--- config.mk ---
export PLATFORM = ihp-sg13g2
export DESIGN_NAME = stopwatch_mux_core
export DESIGN_NICKNAME = d
export VERILOG_FILES = /design/src/rtl/stopwatch_pkg.sv /design/src/rtl/button_debounce.sv /design/src/rtl/stopwatch_mux_core.sv
export SDC_FILE = /design/constraint.sdc
export NUM_CORES = 1
export LEC_CHECK = 0
export BUFFER_PORTS_ARGS = -buffer_cell sg13g2_buf_1
export CAP_MARGIN = 20
export CORE_ASPECT_RATIO = 0.5
export CORE_MARGIN = 18
export CORE_UTILIZATION = 48
export CTS_CLUSTER_DIAMETER = 80
export DETAILED_ROUTE_END_ITERATION = 10
export GPL_ROUTABILITY_DRIVEN = 0
export HOLD_SLACK_MARGIN = 0.06
export PLACE_DENSITY = 0.7
export SETUP_SLACK_MARGIN = 0.02
export SLEW_MARGIN = 40
export SYNTH_ARGS = -nofsm -noshare
export SYNTH_HDL_FRONTEND = slang
export SYNTH_SLANG_ARGS = --single-unit
--- constraint.sdc ---
create_clock -name clk -period 1.9 [get_ports clk]
set_input_delay 0.38 -clock clk [delete_from_list [all_inputs] [get_ports clk]]
set_output_delay 0.38 -clock clk [all_outputs]
set_load 0.02 [all_outputs]
--- src/rtl/stopwatch_pkg.sv ---
// Shared constants and helpers for the stopwatch core: segment decode,
// per-digit modulus and counter width sizing.
package stopwatch_pkg;

    localparam logic [6:0] SEG_BLANK = 7'h7F;

    // Bits needed to hold 0..max_val; never less than one.
    function automatic int unsigned cnt_width(input int unsigned max_val);
        return (max_val < 2) ? 1 : $clog2(max_val + 1);
    endfunction

    function automatic int unsigned presc_width(input int unsigned tick_div);
        return cnt_width(tick_div - 1);
    endfunction

    function automatic int unsigned scan_width(input int unsigned scan_div);
        return cnt_width(scan_div - 1);
    endfunction

    function automatic int unsigned deb_width(input int unsigned cycles);
        return cnt_width(cycles - 1);
    endfunction

    // Digits 3 and 5 hold tens of seconds / tens of minutes.
    function automatic int unsigned mod_of(input int unsigned i);
        return (i == 3 || i == 5) ? 6 : 10;
    endfunction

    // Active-low {g,f,e,d,c,b,a}; non-decimal codes blank the digit.
    function automatic logic [6:0] seg_decode(input logic [3:0] d);
        logic [6:0] s;
        case (d)
            4'd0:    s = 7'h40;
            4'd1:    s = 7'h79;
            4'd2:    s = 7'h24;
            4'd3:    s = 7'h30;
            4'd4:    s = 7'h19;
            4'd5:    s = 7'h12;
            4'd6:    s = 7'h02;
            4'd7:    s = 7'h78;
            4'd8:    s = 7'h00;
            4'd9:    s = 7'h10;
            default: s = SEG_BLANK;
        endcase
        return s;
    endfunction

endpackage

--- src/rtl/button_debounce.sv ---
// Two-flop synchroniser plus stability counter for one raw button;
// emits a one-cycle pulse on each accepted press.
module button_debounce
    import stopwatch_pkg::*;
#(
    parameter int unsigned DEBOUNCE_CYCLES = 1_000_000
) (
    input  logic clk,
    input  logic rst,
    input  logic btn_raw,
    output logic btn_level,
    output logic btn_press
);

    localparam int unsigned DW = deb_width(DEBOUNCE_CYCLES);

    logic          sync1_q, sync1_d;
    logic          sync2_q, sync2_d;
    logic          level_q, level_d;
    logic          press_q, press_d;
    logic [DW-1:0] cnt_q,   cnt_d;

    // Counter runs only while the synced input disagrees with the stable level.
    always_comb begin
        sync1_d = btn_raw;
        sync2_d = sync1_q;
        level_d = level_q;
        press_d = 1'b0;
        cnt_d   = '0;
        if (sync2_q != level_q) begin
            if (cnt_q == DW'(DEBOUNCE_CYCLES - 1)) begin
                level_d = sync2_q;
                press_d = sync2_q;
            end else begin
                cnt_d = cnt_q + DW'(1);
            end
        end
    end

    always_ff @(posedge clk or negedge rst) begin
        if (!rst) begin
            sync1_q <= 1'b0;
            sync2_q <= 1'b0;
            level_q <= 1'b0;
            press_q <= 1'b0;
            cnt_q   <= '0;
        end else begin
            sync1_q <= sync1_d;
            sync2_q <= sync2_d;
            level_q <= level_d;
            press_q <= press_d;
            cnt_q   <= cnt_d;
        end
    end

    assign btn_level = level_q;
    assign btn_press = press_q;

endmodule

--- src/rtl/stopwatch_mux_core.sv ---
// N-digit BCD stopwatch with debounced start/stop and clear buttons and a
// multiplexed active-low 7-segment driver. Define LAP_EN for lap freeze.
module stopwatch_mux_core
    import stopwatch_pkg::*;
#(
    parameter int unsigned CLK_HZ          = 100_000_000,
    parameter int unsigned TICK_HZ         = 100,
    parameter int unsigned N_DIGITS        = 4,
    parameter int unsigned DEBOUNCE_CYCLES = 1_000_000,
    parameter int unsigned SCAN_DIV        = 100_000
) (
    input  logic                  clk,
    input  logic                  rst,
    input  logic                  button0,
    input  logic                  button1,
    output logic [6:0]            seg,
    output logic [N_DIGITS-1:0]   an,
    output logic                  running,
    output logic [4*N_DIGITS-1:0] count_bcd
);

    localparam int unsigned TICK_DIV = CLK_HZ / TICK_HZ;
    localparam int unsigned PW       = presc_width(TICK_DIV);
    localparam int unsigned SW       = scan_width(SCAN_DIV);
    localparam int unsigned IW       = cnt_width(N_DIGITS - 1);
    localparam int unsigned CW       = 4 * N_DIGITS;

    logic level0, level1, press0, press1;
    logic unused_levels;

    button_debounce #(.DEBOUNCE_CYCLES(DEBOUNCE_CYCLES)) u_db0 (
        .clk       (clk),
        .rst       (rst),
        .btn_raw   (button0),
        .btn_level (level0),
        .btn_press (press0)
    );

    button_debounce #(.DEBOUNCE_CYCLES(DEBOUNCE_CYCLES)) u_db1 (
        .clk       (clk),
        .rst       (rst),
        .btn_raw   (button1),
        .btn_level (level1),
        .btn_press (press1)
    );

    assign unused_levels = level0 ^ level1;

    logic          running_q, running_d;
    logic [CW-1:0] count_q,   count_d;
    logic [PW-1:0] presc_q,   presc_d;
    logic [SW-1:0] scan_q,    scan_d;
    logic [IW-1:0] idx_q,     idx_d;
    logic [6:0]    seg_q,     seg_d;
    logic [N_DIGITS-1:0] an_q, an_d;

    logic          tick_c;
    logic          clear_c;
    logic [CW-1:0] disp_c;
    logic [CW-1:0] count_inc;
    logic [3:0]    digit_sel;

`ifdef LAP_EN
    logic [CW-1:0] lap_q, lap_d;
    logic          frozen_q, frozen_d;

    // Lap while running; any press1 while stopped drops the freeze.
    always_comb begin
        lap_d    = lap_q;
        frozen_d = frozen_q;
        if (press1) begin
            if (running_q) begin
                frozen_d = 1'b1;
                lap_d    = count_q;
            end else begin
                frozen_d = 1'b0;
            end
        end
    end

    always_ff @(posedge clk or negedge rst) begin
        if (!rst) begin
            lap_q    <= '0;
            frozen_q <= 1'b0;
        end else begin
            lap_q    <= lap_d;
            frozen_q <= frozen_d;
        end
    end

    assign clear_c = press1 & ~running_q & ~frozen_q;
    assign disp_c  = frozen_q ? lap_q : count_q;
`else
    assign clear_c = press1;
    assign disp_c  = count_q;
`endif

    assign tick_c = running_q && (presc_q == PW'(TICK_DIV - 1));

    // Mixed-radix ripple increment of the whole count in one cycle.
    always_comb begin : p_inc
        logic carry;
        carry     = 1'b1;
        count_inc = count_q;
        for (int i = 0; i < N_DIGITS; i++) begin
            if (carry) begin
                if (count_q[4*i +: 4] == 4'(mod_of(i) - 1)) begin
                    count_inc[4*i +: 4] = 4'd0;
                end else begin
                    count_inc[4*i +: 4] = count_q[4*i +: 4] + 4'd1;
                    carry = 1'b0;
                end
            end
        end
    end

    // Clear overrides toggle; prescaler is parked at zero whenever stopped.
    always_comb begin
        running_d = running_q ^ press0;
        count_d   = tick_c ? count_inc : count_q;
        presc_d   = presc_q;
        if (running_q) begin
            presc_d = tick_c ? '0 : presc_q + PW'(1);
        end
        if (clear_c) begin
            running_d = 1'b0;
            count_d   = '0;
        end
        if (!running_d) begin
            presc_d = '0;
        end
    end

    always_comb begin
        digit_sel = 4'd0;
        for (int i = 0; i < N_DIGITS; i++) begin
            if (idx_q == IW'(i)) digit_sel = disp_c[4*i +: 4];
        end
    end

    always_comb begin
        scan_d = scan_q + SW'(1);
        idx_d  = idx_q;
        if (scan_q == SW'(SCAN_DIV - 1)) begin
            scan_d = '0;
            idx_d  = (idx_q == IW'(N_DIGITS - 1)) ? '0 : idx_q + IW'(1);
        end
        an_d  = ~(N_DIGITS'(1) << idx_q);
        seg_d = seg_decode(digit_sel);
    end

    always_ff @(posedge clk or negedge rst) begin
        if (!rst) begin
            running_q <= 1'b0;
            count_q   <= '0;
            presc_q   <= '0;
            scan_q    <= '0;
            idx_q     <= '0;
            seg_q     <= SEG_BLANK;
            an_q      <= '1;
        end else begin
            running_q <= running_d;
            count_q   <= count_d;
            presc_q   <= presc_d;
            scan_q    <= scan_d;
            idx_q     <= idx_d;
            seg_q     <= seg_d;
            an_q      <= an_d;
        end
    end

    assign seg       = seg_q;
    assign an        = an_q;
    assign running   = running_q;
    assign count_bcd = count_q;

endmodule

==> results.py, run 1 <==
metrics = {
    "status": {
        "status": "complete, but fails checks",
        "violations": "max-fanout violations",
    },
    "detailed_routing": {
        "via_per_inst": 6.23,
        "drt-initial-drc-count": 242,
        "drtAntennaViolNets": 0,
        "wl_per_cell_um": 23.3,
        "drc_errors": 0,
        "routed_wl_mm": 16.1,
        "dr.pass1.iters": 4,
        "vias": 4320,
    },
    "worst_hold_path": {
        "hp-class": "in -> reg",
        "worstHoldEndpoint": "u_db1.sync1_q$_DFF_PN0_",
        "hp-start": "button1",
        "hold_path_depth": 1,
    },
    "cells_and_area": {
        "mostFrequentLayoutCells": "115 x dfrbpq_1, 86 x nor2_1, 58 x buf_1",
        "nets": 686,
        "mostFrequentLayoutCell": "dfrbpq_1",
        "layout.cells.non_filler": 693,
        "multi_input_area_um2": 4470,
        "syn2layout_area_growth_pct": 15.7,
        "final_design_area_no_fill_um2": 12300,
        "antenna_cells": 0,
        "layout-drive-gt1-share": 0.102,
        "fillers": 1100,
        "regArea_um2": 5630,
    },
    "global_routing": {
        "first_global_vias": 4324,
        "grt_first_pass_wirelength_mm": 26.9,
        "grt_max_degree": 17,
        "grt_antenna_before_repair": 0,
        "track_usage": 0.0643,
        "grt_overflow": 0,
    },
    "power_and_ir_drop": {
        "power_density_nw_per_um2": 552,
        "vdd_drop_max_mv": 5.42,
        "swShare": 0.150,
        "pwr-share-seq": 0.481,
        "p_int_uw": 5790,
        "p_clk_frac": 0.511,
        "comb_power_share": 0.009,
        "p_switching_uw": 1020,
        "p_leak_uw": 0.652,
    },
    "logic_synthesis": {
        "synth_cell_types": 40,
        "synthFlopType": "dfrbpq_1",
        "yosys_warnings": 1,
        "syn-num-nets": 607,
        "synth-seq-area-share": 0.529,
        "ys_ff_latch": 115,
        "avgSynthCellArea_um2": 17.7,
        "postSynthCellCount": 603,
        "synthesis.area_um2": 10700,
    },
    "timing": {
        "finalWorstPathRequiredPeriod_ns": 1.54,
        "slew_viol_final": 0,
        "worst_pin_slew_ns": 0.400,
        "max_freq_mhz": 650,
        "post-route-period-util": 0.810,
        "grt_setup_unrepaired": "no",
        "hold_viol_final": 0,
        "fin_ws_ns": 0.361,
        "drv_fanout": 1,
        "setup_tns_ns": 0,
        "setup_violations": 0,
        "holdWs_ns": 0.102,
        "fin_skew_ns": 0.00775,
        "relSlewSlack": 0.840,
    },
    "floorplanning": {
        "die_w_um": 247,
        "rows": 27,
        "nWellTaps": 0,
        "core_area_um2": 21500,
        "io_pins": 32,
        "die-area_um2": 34900,
        "dieHeight_um": 141,
        "initial_utilization": 0.497,
    },
    "cts": {
        "clk_latency_ns": 0.36,
        "cts_made_buffers": 49,
        "clock_sinks": 115,
        "clock_tree.root_cell": "buf_8",
        "cts.repair.resized": 0,
        "post-cts-setup-buffers": 0,
        "cts.clk_slew.worst_paths_ns": 0.02,
        "h-tree-depth": 5,
        "cts_buffer_depth": 3,
        "cts_tree": "built",
        "ctsHoldBuffers": 0,
    },
    "critical_path": {
        "cp.arrival_ns": 1.78,
        "r2r_slack_ns": 0.36,
        "critPathKind": "reg -> reg",
        "required_ns": 2.14,
        "path_max_fanout": 8,
        "reg2regPathDepth": 6,
        "startpoint_type": "flip-flop",
        "end_kind": "flip-flop",
        "rr_startpoint": "presc_q[0]$_DFFE_PN0P_",
        "r2r-end": "count_bcd[13]$_DFFE_PN0P_",
    },
    "place": {
        "place_inst": 631,
        "hpwlAfterDp_mm": 11.4,
        "portBuffers": 31,
        "place_ws_ns": 0.383,
        "place_area_um2": 10800,
    },
    "run": {
        "cap_violations": 0,
    },
}
power by group through the flow:
stage | sequential [uW] | clock (uW) | combinational (uW)
floorplan | 3300 | 0 | 17.6
global placement | 3300 | 0 | 59.4
detailed placement | 3300 | 0 | 60.4
CTS | 3270 | 3500 | 60.9
global route | 3270 | 3650 | 67.3
finish | 3270 | 3480 | 59.3
per-layer routing:
metal	GRT usage	up-vias	wire length [um]	part of all wire
Metal5	0	-	0	0
Metal4	0	0	417	0.026
Metal3	0.100	66	7110	0.44
Metal2	0.166	1947	8610	0.53
Metal1	-	2307	-	-
worst max-delay path by stage:
| stage | from | slack (ns) | to | cells past startpoint |
|---|---|---|---|---|
| after floorplan | running$_DFF_PN0_ | 0.50 | count_bcd[9]$_DFFE_PN0P_ | 7 |
| after global placement | presc_q[0]$_DFFE_PN0P_ | 0.44 | count_bcd[13]$_DFFE_PN0P_ | 6 |
| after detailed placement | presc_q[16]$_DFFE_PN0P_ | 0.38 | count_bcd[10]$_DFFE_PN0P_ | 6 |
| after CTS | presc_q[16]$_DFFE_PN0P_ | 0.38 | count_bcd[10]$_DFFE_PN0P_ | 6 |
| after global routing | presc_q[16]$_DFFE_PN0P_ | 0.29 | count_bcd[13]$_DFFE_PN0P_ | 6 |
| final | presc_q[0]$_DFFE_PN0P_ | 0.36 | count_bcd[13]$_DFFE_PN0P_ | 6 |
metrics by stage:
step                utilization  power (uW)
global route              0.575        6990
CTS                       0.575        6830
finish                    0.575        6810
floorplan                     -        3310
detailed placement        0.502        3360
global placement          0.502        3360
cell families after synthesis:
kind of cell,Yosys count,synth area share
simple gates,288,0.251
flops,115,0.529
mux,13,0.0298
buf+inv,71,0.0521
compound gates,46,0.0430
xor+xnor,70,0.0953
synthesized netlist by cell type (14+ instances only):
| cell | count | area (um^2) |
|---|---|---|
| dfrbpq_1 | 115 | 5630 |
| nor2_1 | 86 | 624 |
| xor2_1 | 38 | 552 |
| inv_1 | 37 | 201 |
| nand2_1 | 35 | 254 |
| nand3_1 | 33 | 299 |
| nand4_1 | 33 | 359 |
| xnor2_1 | 32 | 464 |
| buf_1 | 21 | 152 |
| nor2b_1 | 19 | 172 |
| o21ai_1 | 18 | 163 |
| a21oi_1 | 14 | 127 |
state kept, by name (all words and copies together), names as in the netlist:
signal,flops
an,4
count_bcd,16
idx_q,2
presc_q,20
running,1
scan_q,17
seg,7
u_db0.btn_level,1
u_db0.btn_press,1
u_db0.cnt_q,20
u_db0.sync1_q,1
u_db0.sync2_q,1
u_db1.btn_level,1
u_db1.btn_press,1
u_db1.cnt_q,20
u_db1.sync1_q,1
u_db1.sync2_q,1
area by class of cell:
class / instances / share of cell area
Multi-Input combinational cell: 417 / 0.362
Timing Repair Buffer: 61 / 0.0363
Clock buffer: 49 / 0.122
Sequential cell: 115 / 0.457
Inverter: 38 / 0.0169
Clock inverter: 13 / 0.00574
worst max-delay path: stages, from the launching register on:
cell and delay (ns):
dfrbpq_1 0.21, nand3_1 0.22, or2_2 0.24, or4_2 0.32, buf_1 0.14, nor3_2 0.11
mux2_1 0.17
Power figures use the tool's default switching activity.
==> run 2, diff against run 1 <==
Clock period 1.9 ns to 1.5 ns, I/O delays scaled along.
==> run 2 against run 1 <==
Effect of this change:
- the run still ends with max-fanout violations unresolved
- via count rose by 1.7%
- die area did not move
- flip-flop and latch count did not move
- utilization rose by 1.2 points
- sequential share of layout area fell by 0.93 points
- non-clock buffer count rose by 27
- critical path depth fell by 1
- clock skew rose by 0.00096 ns
- critical endpoint is now count_bcd[15]$_DFFE_PN0P_
- largest power group unchanged
==> results.py, run 2 (same netlist as run 1, synthesis figures left out) <==
metrics = {
    "status": {
        "status": "complete, but fails checks",
        "violations": "max-fanout violations",
    },
    "cells_and_area": {
        "fillers": 1081,
        "syn2layout_area_growth_pct": 18.1,
        "reg.largest.list": "presc_q: 20 flops, u_db0.cnt_q: 20 flops, u_db1.cnt_q: 20 flops",
        "layout-drive-gt1-share": 0.106,
        "nets": 713,
        "antenna_cells": 0,
        "mostFrequentLayoutCells": "115 x dfrbpq_1, 86 x nor2_1, 78 x buf_1",
        "mostFrequentLayoutCell": "dfrbpq_1",
    },
    "cts": {
        "h-tree-depth": 5,
        "cts_buffer_depth": 3,
        "cts.repair.resized": 0,
        "clock_tree.root_cell": "buf_8",
        "cts_made_buffers": 49,
        "cts.clk_slew.worst_paths_ns": 0.02,
        "clock_sinks": 115,
        "clk_latency_ns": 0.36,
        "cts_tree": "built",
    },
    "timing": {
        "hold_viol_final": 0,
        "grt_setup_unrepaired": "yes",
        "max_freq_mhz": 704,
        "fin_ws_ns": 0.0789,
        "finalWorstPathRequiredPeriod_ns": 1.42,
        "setup_violations": 0,
        "worst_pin_slew_ns": 0.341,
        "slew_viol_final": 0,
        "setup_tns_ns": 0,
        "drv_fanout": 1,
        "relSlewSlack": 0.864,
        "post-route-period-util": 0.947,
        "fin_skew_ns": 0.00872,
    },
    "detailed_routing": {
        "dr.pass1.iters": 4,
        "drc_errors": 0,
        "wl_per_cell_um": 22.9,
        "drt-initial-drc-count": 240,
        "drtAntennaViolNets": 0,
        "routed_wl_mm": 16.5,
        "vias": 4395,
        "via_per_inst": 6.10,
    },
    "place": {
        "place_ws_ns": 0.0995,
        "portBuffers": 31,
        "hpwlAfterDp_mm": 11.4,
    },
    "worst_hold_path": {
        "hp-start": "u_db0.sync1_q$_DFF_PN0_",
        "worstHoldEndpoint": "u_db0.sync2_q$_DFF_PN0_",
        "hold_path_depth": 0,
        "hp-class": "reg -> reg",
    },
    "power_and_ir_drop": {
        "p_leak_uw": 0.642,
        "p_total_uw": 8650,
        "vdd_drop_max_mv": 6.55,
        "power_density_nw_per_um2": 687,
    },
    "global_routing": {
        "grt_antenna_before_repair": 0,
        "first_global_vias": 4494,
        "grt_overflow": 0,
        "grt_max_degree": 17,
        "track_usage": 0.0665,
        "grt_first_pass_wirelength_mm": 27.9,
    },
    "critical_path": {
        "critPathKind": "reg -> reg",
        "cp_slowest_cell": "or4_2",
        "reg2regPathDepth": 5,
        "rr_startpoint": "presc_q[12]$_DFFE_PN0P_",
        "r2r_slack_ns": 0.08,
        "cp.arrival_ns": 1.67,
        "end_kind": "flip-flop",
        "required_ns": 1.75,
        "path_common_cell": "or4_2",
        "startpoint_type": "flip-flop",
        "path_max_fanout": 8,
        "path_buf_inv": 0,
        "critical_path_depth": 5,
        "r2r-end": "count_bcd[15]$_DFFE_PN0P_",
        "cp_cell_sequence": "nand2b_1 -> or4_2 -> or4_2 -> nor4_1 -> mux2_1",
        "slowest_delay_ns": 0.32,
        "cp_top_family": "simple AND/OR/NAND/NOR gates",
    },
    "floorplanning": {
        "core_area_um2": 21500,
        "initial_utilization": 0.497,
        "io_pins": 32,
        "die_w_um": 247,
        "rows": 27,
        "die-area_um2": 34900,
        "dieHeight_um": 141,
        "nWellTaps": 0,
    },
    "run": {
        "cap_violations": 0,
    },
}
[run 2: timing repair]
item / CTS / global route
setup endpoints to repair: 0 / 3
hold buffers: 2 / 0
endpoints found under the hold margin: 2 / 0
setup buffers: 0 / 1
[run 2: layout make-up]
type	count	area [um^2]	share of cell area
Clock buffer	49	1500	0.119
Clock inverter	13	70.8	0.00562
Inverter	38	209	0.0166
Multi-Input combinational cell	417	4470	0.355
Sequential cell	115	5630	0.447
Timing Repair Buffer	88	706	0.0560
[run 2: how the worst max path moves through the flow]
stage	to	slack (ns)	from
2_1_floorplan	count_bcd[9]$_DFFE_PN0P_	0.10	running$_DFF_PN0_
3_3_place_gp	count_bcd[15]$_DFFE_PN0P_	0.13	presc_q[12]$_DFFE_PN0P_
3_5_place_dp	count_bcd[15]$_DFFE_PN0P_	0.1	presc_q[12]$_DFFE_PN0P_
4_1_cts	count_bcd[15]$_DFFE_PN0P_	0.1	presc_q[12]$_DFFE_PN0P_
5_1_grt	count_bcd[15]$_DFFE_PN0P_	0.02	count_bcd[3]$_DFFE_PN0P_
6_report	count_bcd[15]$_DFFE_PN0P_	0.08	presc_q[12]$_DFFE_PN0P_
[run 2: stage by stage]
stage | hold slack, ns | utilization | instance area [um^2] | instances
2_1_floorplan | 0.184 | - | 10700 | 603
3_3_place_gp | 0.185 | 0.511 | 11000 | 655
3_5_place_dp | 0.185 | 0.511 | 11000 | 655
4_1_cts | 0.191 | 0.586 | 12600 | 719
5_1_grt | 0.199 | 0.587 | 12600 | 720
6_report | 0.192 | 0.587 | 12600 | 720
[run 2: report_power, final]
| group | internal (uW) | total, uW | switching (uW) |
|---|---|---|---|
| Sequential | 4130 | 4140 | 11.0 |
| Clock | 3180 | 4420 | 1240 |
| Combinational | 28.3 | 85.2 | 56.8 |
[run 2: metal layers]
layer | wire [um] | vias to the layer above | global-route usage
Metal1 | - | 2360 | -
Metal2 | 9260 | 1971 | 0.175
Metal3 | 7020 | 64 | 0.101
Metal4 | 218 | 0 | 0
Metal5 | 0 | - | 0
[run 2: worst reg2reg max path: stages, from the launching register on]
cell,delay [ns]
dfrbpq_1,0.20
nand2b_1,0.11
or4_2,0.27
or4_2,0.32
nor4_1,0.21
mux2_1,0.19
==> run 3, diff against run 2 <==
Settings changed: BUFFER_PORTS_ARGS -buffer_cell sg13g2_buf_1 to -buffer_cell sg13g2_buf_2.
==> run 3 against run 2 <==
Effect of this change:
- the run still ends with max-fanout violations unresolved
- maximum frequency increased by 3.7%
- count of clock-buffer cells in the layout is the same
- critical path type unchanged
- flip-flop and latch count unchanged
- sequential power about the same
- worst setup slack improved by 0.050 ns
- wire length shrank 2.2%
- power fell by 0.54%
==> results.py, run 3 (same netlist as run 1, synthesis figures left out) <==
metrics = {
    "critical_path": {
        "cp_top_family": "simple AND/OR/NAND/NOR gates",
        "critPathKind": "reg -> reg",
        "cp_slowest_cell": "or4_2",
        "cp_cell_sequence": "nor2b_1 -> nand4_1 -> or4_2 -> buf_1 -> nor3_2 -> mux2_1",
        "end_kind": "flip-flop",
        "cp.arrival_ns": 1.62,
        "startpoint_type": "flip-flop",
        "slowest_delay_ns": 0.31,
        "required_ns": 1.75,
        "path_buf_inv": 1,
        "path_max_fanout": 5,
    },
    "global_routing": {
        "track_usage": 0.0638,
        "grt_first_pass_wirelength_mm": 26.7,
        "first_global_vias": 4396,
        "grt_max_degree": 17,
        "grt_antenna_before_repair": 0,
        "grt_overflow": 0,
    },
    "cells_and_area": {
        "layout-drive-gt1-share": 0.143,
        "antenna_cells": 0,
        "mostFrequentLayoutCells": "115 x dfrbpq_1, 86 x nor2_1, 51 x buf_1",
        "syn2layout_area_growth_pct": 18.4,
        "nets": 712,
        "reg.largest.list": "presc_q: 20 flops, u_db0.cnt_q: 20 flops, u_db1.cnt_q: 20 flops",
        "mostFrequentLayoutCell": "dfrbpq_1",
    },
    "timing": {
        "setup_violations": 0,
        "hold_viol_final": 0,
        "setup_tns_ns": 0,
        "slew_viol_final": 0,
        "drv_fanout": 1,
        "worst_pin_slew_ns": 0.343,
        "finalWorstPathRequiredPeriod_ns": 1.37,
        "max_freq_mhz": 729,
        "fin_skew_ns": 0.00919,
        "relSlewSlack": 0.863,
        "grt_setup_unrepaired": "no",
        "post-route-period-util": 0.914,
        "fin_ws_ns": 0.129,
    },
    "power_and_ir_drop": {
        "p_total_uw": 8600,
        "pwr-share-seq": 0.482,
        "p_clk_frac": 0.509,
        "comb_power_share": 0.009,
        "p_switching_uw": 1260,
        "vdd_drop_max_mv": 8.15,
        "p_leak_uw": 0.638,
        "swShare": 0.147,
        "p_int_uw": 7340,
        "power_density_nw_per_um2": 681,
    },
    "floorplanning": {
        "die_w_um": 247,
        "die-area_um2": 34900,
        "dieHeight_um": 141,
        "initial_utilization": 0.497,
        "core_area_um2": 21500,
        "rows": 27,
        "nWellTaps": 0,
        "io_pins": 32,
    },
    "cts": {
        "cts_buffer_depth": 3,
        "clk_latency_ns": 0.37,
        "h-tree-depth": 5,
        "clock_sinks": 115,
        "cts.clk_slew.worst_paths_ns": 0.02,
        "cts_tree": "built",
        "clock_tree.root_cell": "buf_8",
        "cts_made_buffers": 49,
    },
    "detailed_routing": {
        "drt-initial-drc-count": 342,
        "vias": 4332,
        "dr.pass1.iters": 4,
        "wl_per_cell_um": 22.4,
        "drc_errors": 0,
        "drtAntennaViolNets": 0,
        "via_per_inst": 6.03,
        "routed_wl_mm": 16.1,
    },
    "run": {
        "cap_violations": 0,
    },
    "status": {
        "status": "complete, but fails checks",
        "violations": "max-fanout violations",
    },
    "place": {
        "place_ws_ns": 0.0731,
        "portBuffers": 31,
        "hpwlAfterDp_mm": 11.4,
    },
    "worst_hold_path": {
        "hp-class": "reg -> reg",
    },
}
## run 3: power by group through the flow
stage	registers [uW]	clock network, uW	logic (uW)
floorplan	4170	0	22.3
global placement	4170	0	78.9
CTS	4140	4430	83.6
global route	4140	4600	91.1
finish	4140	4370	81.4
detailed placement	4180	0	79.7
## run 3: area by class of cell
class                   instances  area, um^2
clock inverters                13        70.8
fillers                      1080        8830
clock buffers                  49        1500
inverters                      38         209
flip-flops and latches        115        5630
multi-input cells             417        4480
repair buffers                 87         726
## run 3: layer usage
layer   part of all wire  GRT usage  up-vias  wire (um)
Metal1                 -          -     2357          -
Metal2              0.54      0.165     1907       8680
Metal3              0.44     0.0985       68       7060
Metal4             0.024   0.000260        0        387
Metal5                 0          0        -          0
## run 3: path summary, 6_finish.rpt
path                                     startpoint                        end  slack [ns]  cells past startpoint
min                         u_db0.sync1_q$_DFF_PN0_    u_db0.sync2_q$_DFF_PN0_        0.19                      0
max in group asynchronous                       rst        scan_q[7]$_DFF_PN0_        0.86                      3
max                        count_bcd[3]$_DFFE_PN0P_  count_bcd[13]$_DFFE_PN0P_        0.13                      6
min in group asynchronous                       rst  count_bcd[14]$_DFFE_PN0P_        0.26                      2
max reg2reg                count_bcd[3]$_DFFE_PN0P_  count_bcd[13]$_DFFE_PN0P_        0.13                      6
min reg2reg                 u_db0.sync1_q$_DFF_PN0_    u_db0.sync2_q$_DFF_PN0_        0.19                      0
## run 3: what timing repair did
item,4_1_cts,5_1_grt
endpoints found under the hold margin,2,0
gates resized for setup,0,1
endpoints found under the setup margin,0,5
setup buffers,0,3
hold buffers,2,0
## run 3: through the flow
step | instance area (um^2) | hold slack (ns) | std cells | util
floorplan | 10700 | 0.184 | 603 | -
global placement | 11000 | 0.186 | 652 | 0.512
detailed placement | 11000 | 0.186 | 652 | 0.512
CTS | 12600 | 0.192 | 716 | 0.587
global route | 12600 | 0.194 | 719 | 0.588
finish | 12600 | 0.192 | 719 | 0.588
## run 3: worst register-to-register path, stage by stage, from the launching register on
cell and delay, ns:
dfrbpq_1 0.17, nor2b_1 0.14, nand4_1 0.21, or4_2 0.31, buf_1 0.13, nor3_2 0.12, mux2_1 0.17
